File: config.mk
export PLATFORM = asap7
export DESIGN_NAME = spi_master_xfer
export DESIGN_NICKNAME = d
export VERILOG_FILES = /design/src/rtl/spi_master_pkg.sv /design/src/rtl/spi_clk_div.sv /design/src/rtl/spi_master_xfer.sv
export SDC_FILE = /design/constraint.sdc
export NUM_CORES = 1
export LEC_CHECK = 0
export CAP_MARGIN = 15
export CELL_PAD_IN_SITES_DETAIL_PLACEMENT = 1
export CELL_PAD_IN_SITES_GLOBAL_PLACEMENT = 1
export CORE_MARGIN = 0.5
export CORE_UTILIZATION = 25
export CORNER = BC
export DETAILED_ROUTE_END_ITERATION = 10
export DONT_BUFFER_PORTS = 1
export GPL_TIMING_DRIVEN = 1
export PLACE_DENSITY = 0.53
export SLEW_MARGIN = 20
export SYNTH_ARGS = -nofsm -noshare
export SYNTH_HDL_FRONTEND = slang
export SYNTH_SLANG_ARGS = --single-unit
export TNS_END_PERCENT = 10
File: constraint.sdc
# times in ps, capacitances in fF
create_clock -name clk -period 325 [get_ports clk]
set_input_delay 65 -clock clk [delete_from_list [all_inputs] [get_ports clk]]
set_output_delay 65 -clock clk [all_outputs]
set_load 1 [all_outputs]
File: src/rtl/spi_master_pkg.sv
// spi_master_pkg: shared states, transfer direction and SPI mode constants for spi_master_xfer.
package spi_master_pkg;

    typedef enum logic [2:0] {
        IDLE,
        WAIT_RDY,
        SETUP,
        SHIFT,
        HOLD,
        DONE
    } state_t;

    typedef enum logic {
        SPI_WR = 1'b0,
        SPI_RD = 1'b1
    } rw_t;

    localparam logic CPOL = 1'b0;
    localparam logic CPHA = 1'b0;

    function automatic logic is_active(input state_t s);
        return s == SETUP || s == SHIFT || s == HOLD;
    endfunction

endpackage

File: src/rtl/spi_clk_div.sv
// spi_clk_div: half-period divider producing tick, sclk rise/fall strobes and the sclk level.
module spi_clk_div #(
    parameter int DIV = 8
) (
    input  logic clk,
    input  logic n_rst,
    input  logic en,
    input  logic clr,
    input  logic shift_en,
    output logic tick,
    output logic rise,
    output logic fall,
    output logic sclk
);

    localparam int CW = DIV > 1 ? $clog2(DIV) : 1;

    logic [CW-1:0] cnt_q;

    assign tick = en && cnt_q == CW'(DIV - 1);
    assign rise = tick && shift_en && !sclk;
    assign fall = tick && shift_en && sclk;

    always_ff @(posedge clk) begin
        if (!n_rst || clr) begin
            cnt_q <= '0;
            sclk  <= 1'b0;
        end else if (en) begin
            cnt_q <= tick ? '0 : cnt_q + 1'b1;
            if (tick && shift_en)
                sclk <= ~sclk;
        end
    end

endmodule

File: src/rtl/spi_master_xfer.sv
// spi_master_xfer: mode-0 SPI master, TX_BITS writes / RX_BITS reads, MSB first.
// Define SPI_MASTER_RDY_WAIT_EN to hold reads in WAIT_RDY until data_ready_in is seen.
import spi_master_pkg::*;

module spi_master_xfer #(
    parameter int CLK_DIV = 8,
    parameter int TX_BITS = 8,
    parameter int RX_BITS = 16
) (
    input  logic               clk,
    input  logic               n_rst,
    input  logic               start_in,
    input  logic               rw_in,
    input  logic [TX_BITS-1:0] tx_data_in,
    input  logic               MISO_in,
    input  logic               data_ready_in,
    output logic               sclk_out,
    output logic               SS_out,
    output logic               MOSI_out,
    output logic [RX_BITS-1:0] rx_data_out,
    output logic               busy_out,
    output logic               done_out
);

    localparam int CW = $clog2(RX_BITS + 1);

    state_t             state_q, state_d;
    rw_t                rw_q, rw_d;
    logic [TX_BITS-1:0] tx_q, tx_d;
    logic [RX_BITS-1:0] rx_sh_q, rx_sh_d;
    logic [RX_BITS-1:0] rx_data_q, rx_data_d;
    logic [CW-1:0]      bit_cnt_q, bit_cnt_d;
    logic               mosi_q, mosi_d;
    logic [1:0]         miso_ff;
    logic               miso_s;
    logic               div_en, tick, rise, fall, sclk;
    logic [CW-1:0]      n_bits;

    always_ff @(posedge clk) begin
        if (!n_rst)
            miso_ff <= '0;
        else
            miso_ff <= {miso_ff[0], MISO_in};
    end
    assign miso_s = miso_ff[1];

`ifdef SPI_MASTER_RDY_WAIT_EN
    logic [1:0] rdy_ff;
    logic       rdy_s;
    always_ff @(posedge clk) begin
        if (!n_rst)
            rdy_ff <= '0;
        else
            rdy_ff <= {rdy_ff[0], data_ready_in};
    end
    assign rdy_s = rdy_ff[1];
`else
    logic unused_rdy;
    assign unused_rdy = data_ready_in;
`endif

    assign div_en = is_active(state_q);

    spi_clk_div #(.DIV(CLK_DIV)) u_div (
        .clk      (clk),
        .n_rst    (n_rst),
        .en       (div_en),
        .clr      (!div_en),
        .shift_en (state_q == SHIFT),
        .tick     (tick),
        .rise     (rise),
        .fall     (fall),
        .sclk     (sclk)
    );

    assign n_bits = rw_q == SPI_RD ? CW'(RX_BITS) : CW'(TX_BITS);

    always_ff @(posedge clk) begin
        if (!n_rst) begin
            state_q   <= IDLE;
            rw_q      <= SPI_WR;
            tx_q      <= '0;
            rx_sh_q   <= '0;
            rx_data_q <= '0;
            bit_cnt_q <= '0;
            mosi_q    <= 1'b0;
        end else begin
            state_q   <= state_d;
            rw_q      <= rw_d;
            tx_q      <= tx_d;
            rx_sh_q   <= rx_sh_d;
            rx_data_q <= rx_data_d;
            bit_cnt_q <= bit_cnt_d;
            mosi_q    <= mosi_d;
        end
    end

    always_comb begin
        state_d   = state_q;
        rw_d      = rw_q;
        tx_d      = tx_q;
        rx_sh_d   = rx_sh_q;
        rx_data_d = rx_data_q;
        bit_cnt_d = bit_cnt_q;
        mosi_d    = mosi_q;
        case (state_q)
            IDLE: if (start_in) begin
                rw_d      = rw_t'(rw_in);
                tx_d      = tx_data_in;
                rx_sh_d   = '0;
                bit_cnt_d = '0;
                mosi_d    = !rw_in && tx_data_in[TX_BITS-1];
`ifdef SPI_MASTER_RDY_WAIT_EN
                state_d   = rw_in ? WAIT_RDY : SETUP;
`else
                state_d   = SETUP;
`endif
            end
`ifdef SPI_MASTER_RDY_WAIT_EN
            WAIT_RDY: if (rdy_s) state_d = SETUP;
`endif
            SETUP: if (tick) state_d = SHIFT;
            SHIFT: begin
                if (rise) begin
                    bit_cnt_d = bit_cnt_q + 1'b1;
                    if (rw_q == SPI_RD)
                        rx_sh_d = {rx_sh_q[RX_BITS-2:0], miso_s};
                end
                if (fall) begin
                    tx_d   = tx_q << 1;
                    mosi_d = rw_q == SPI_WR && tx_q[TX_BITS-2];
                    if (bit_cnt_q == n_bits)
                        state_d = HOLD;
                end
            end
            // rx_data_out is loaded on entry to DONE so it is valid alongside done_out
            HOLD: if (tick) begin
                state_d = DONE;
                mosi_d  = 1'b0;
                if (rw_q == SPI_RD)
                    rx_data_d = rx_sh_q;
            end
            DONE:    state_d = IDLE;
            default: state_d = IDLE;
        endcase
    end

    assign sclk_out    = sclk ^ CPOL;
    assign SS_out      = !is_active(state_q);
    assign MOSI_out    = mosi_q;
    assign rx_data_out = rx_data_q;
    assign busy_out    = state_q != IDLE;
    assign done_out    = state_q == DONE;

endmodule

==> impl_metrics.py <==
metrics = {
    "power": {
        "p_int_uw": 373,
        "power.switching_uw": 130,
        "leakagePower_nw": 23.7,
        "pwr-share-comb_pct": 11.2,
        "power_uw": 503,
        "p_per_area_nw_per_um2": 12700,
        "max-vdd-ir-drop_uv": 2790,
        "seqPwrFrac_pct": 54.2,
        "clockPowerShare_pct": 34.6,
        "switching_share_pct": 25.9,
    },
    "critical_path": {
        "critPathMaxFanout": 9,
        "crit_slowest_cell": "DFFHQNx1",
        "reg2reg_depth": 5,
        "cp-start-kind": "register",
        "worst-path-stages": 4,
        "arrival_ps": 179,
        "cp-end-kind": "output port",
        "crit_type": "reg -> out",
        "crit-reg2reg-launch": "u_div.cnt_q[0]",
        "cp_top_family": "flip-flops",
        "cpPeakStageDelay_ps": 60,
        "crit_buf_inv": 1,
        "cp_cell_sequence": "NAND2x1 -> OR2x2 -> OAI21x1 -> INVx1",
        "critPathRequiredTime_ps": 260,
        "reg2reg_to": "rx_sh_q[14]",
        "r2r_setup_slack_ps": 93,
    },
    "timing": {
        "max_freq_mhz": 4100,
        "finClkSkew_ps": 2.98,
        "min_period_ps": 244,
        "finalHoldViolations": 0,
        "slew_headroom_pct": 67.5,
        "tightest_slew_ps": 104,
        "final-max-slew-violation-count": 0,
        "fin_tns_setup_ps": 0,
        "setup_viol": 0,
        "period_share_pct": 75.1,
        "grt_setup_unrepaired": "no",
        "finalWorstSetupSlack_ps": 81.1,
    },
    "yosys": {
        "yosys_warnings": 1,
        "synth_nets": 308,
        "netlist_instances": 294,
        "ys_types": 34,
        "netlist_area_um2": 37.2,
        "ys_async_sr_fraction_pct": 0,
        "synthFlopType": "DFFHQNx1",
        "yosysSeqAreaShare_pct": 43.2,
        "ys_ff_latch": 55,
        "syn_avg_cell_area_um2": 0.126,
    },
    "placed_design": {
        "gp_congestion": 0.500,
        "place_inst": 367,
        "port_buffers": 0,
        "hpwl_um": 436,
        "pre_cts_slack_ps": 91.3,
    },
    "hold_path": {
        "hold_path_depth": 1,
        "hold_class": "in -> reg",
        "worstHoldStart": "MISO_in",
        "whs_endpoint": "miso_ff[0]",
    },
    "detailed_routing": {
        "drc": 0,
        "vias": 2404,
        "routedWlPerCell_um": 1.81,
        "ant_nets": 0,
        "routed_wl_um": 680,
        "dr.pass1.iters": 3,
        "via_per_inst": 6.41,
        "dr.first_iter.drc_count": 81,
    },
    "cells_and_area": {
        "final_cells": 375,
        "drive_gt1_share_pct": 23.5,
        "num_antenna_cells": 0,
        "fin_util_pct": 26.8,
        "nFillCells": 762,
        "syn2layout_area_growth_pct": 6.36,
        "num-nets-final": 298,
    },
    "cts": {
        "path_clk_slew_ps": 23,
        "clockBufferDepth": 2,
        "insertion_delay_ps": 45,
        "cts_max_level": 2,
        "cts_inserted_buffers": 5,
        "ctsHoldBuffers": 0,
        "postCtsSetupRepairBufs": 0,
        "root_buffer": "BUFx4",
        "cts_tree": "done",
        "post_cts_resized": 0,
        "clock_sinks": 55,
    },
    "global_routing": {
        "grt_pass1_wl_um": 1110,
        "track_usage_pct": 4.94,
        "grt_max_degree": 66,
        "grt_pass1_vias": 2358,
        "overflow": 0,
    },
    "floorplan": {
        "die_area_um2": 174,
        "core_um2": 148,
        "die_h_um": 13.2,
        "die_x_um": 13.2,
        "rows": 45,
        "start_util_pct": 25.2,
        "ios": 35,
    },
    "run": {
        "drv_cap": 0,
    },
    "run_status": {
        "status": "complete, no violations",
    },
}
-- worst register-to-register path, stage delays in order (launching register included) --
cell	delay (ps)
DFFHQNx1	54
OR3x2	38
OR5x2	50
NAND2x1	23
OA21x2	38
AO21x2	22
-- per-stage QoR --
step,hold slack (ps),cell area (um^2)
floorplan,32.8,37.2
global placement,36.6,38.4
detailed placement,35.4,38.4
CTS,16.4,39.5
global route,15.2,39.5
finish,17.5,39.5
-- state kept, by name, summed over array words and instances (netlist names) --
register / count
MOSI_out: 1
bit_cnt_q: 5
miso_ff: 2
rw_q: 1
rx_data_out: 16
rx_sh_q: 16
state_q: 3
tx_q: 7
u_div.cnt_q: 3
u_div.sclk: 1
-- cell type report --
class	instances	area, um^2	area share [%]
sequential	55	16.0	40.6
inverter	49	2.16	5.46
clock buffer	7	1.02	2.58
tap	90	2.62	6.64
multi-input combinational	172	17.5	44.2
timing repair buffer	1	0.0875	0.221
clock inverter	1	0.117	0.295
-- power by group through the flow --
stage | clock (mW) | sequential, mW | combinational, mW
floorplan | 0 | 0.281 | 0.0625
global placement | 0 | 0.283 | 0.0563
detailed placement | 0 | 0.283 | 0.0566
CTS | 0.178 | 0.273 | 0.0568
global route | 0.184 | 0.274 | 0.0596
finish | 0.174 | 0.273 | 0.0563
-- routing by layer --
layer | GRT usage [%] | wire length (um)
M7 | 0 | 0
M6 | 0 | 0
M5 | 1.54 | 18
M4 | 2.04 | 40
M3 | 9.12 | 315
M2 | 11.5 | 305
-- synthesized netlist by cell type (2+ instances only) --
cell type,n,area (um^2)
DFFHQNx1,55,16.0
INVx1,48,2.10
AND3x1,45,3.94
NAND2x1,30,2.62
OA211x2,26,3.03
BUFx2,14,1.02
AO21x1,13,1.14
AO21x2,10,1.02
AOI211x1,6,1.05
AND2x2,5,0.437
OA21x2,5,0.510
AND4x1,4,0.408
OAI21x1,4,0.467
OR3x1,4,0.350
NOR2x1,3,0.262
BUFx3,2,0.175
BUFx6f,2,0.292
XNOR2x2,2,0.321
-- logic make-up after synthesis --
family	synth area share (%)
AO/OA/AOI/OAI	21.3
AND/OR/NAND/NOR	24.4
flip-flops	43.2
buffers and inverters	9.81
XOR/XNOR	1.29
-- cells in the final DEF (no fill, tap or decap) --
cell	synthesis	final
BUFx3	2	1
OR3x2	1	1
XOR2x2	1	1
OAI21x1	4	4
AND4x2	1	1
AND5x1	1	1
INVx6	0	1
OA211x2	26	26
INVx1	48	48
BUFx24	0	1
DFFHQNx1	55	55
OAI22x1	1	1
OR5x2	1	1
AO21x2	10	10
BUFx2	14	1
NAND2x1	30	30
AO22x2	1	1
NOR3x1	1	1
AOI211x1	6	6
XNOR2x2	2	2
AOI21x1	1	1
OR5x1	1	1
OR4x1	1	1
AND2x2	5	5
AND3x1	45	45
AND4x1	4	4
INVx2	1	1
OA21x2	5	5
AO33x2	1	1
NOR2x1	3	3
OR3x4	1	1
AO21x1	13	13
OA33x2	1	1
OR3x1	4	4
OR2x2	1	1
BUFx4	0	5
-- worst max-delay path by stage --
stage | from | to | slack, ps
4_1_cts | state_q[1] | SS_out | 79
6_report | state_q[1] | SS_out | 81
5_1_grt | state_q[1] | SS_out | 74
3_5_place_dp | u_div.cnt_q[0] | rx_sh_q[14] | 91
2_1_floorplan | u_div.cnt_q[0] | rx_sh_q[0] | 105
3_3_place_gp | u_div.cnt_q[0] | rx_sh_q[14] | 93
Power figures use the tool's default switching activity.
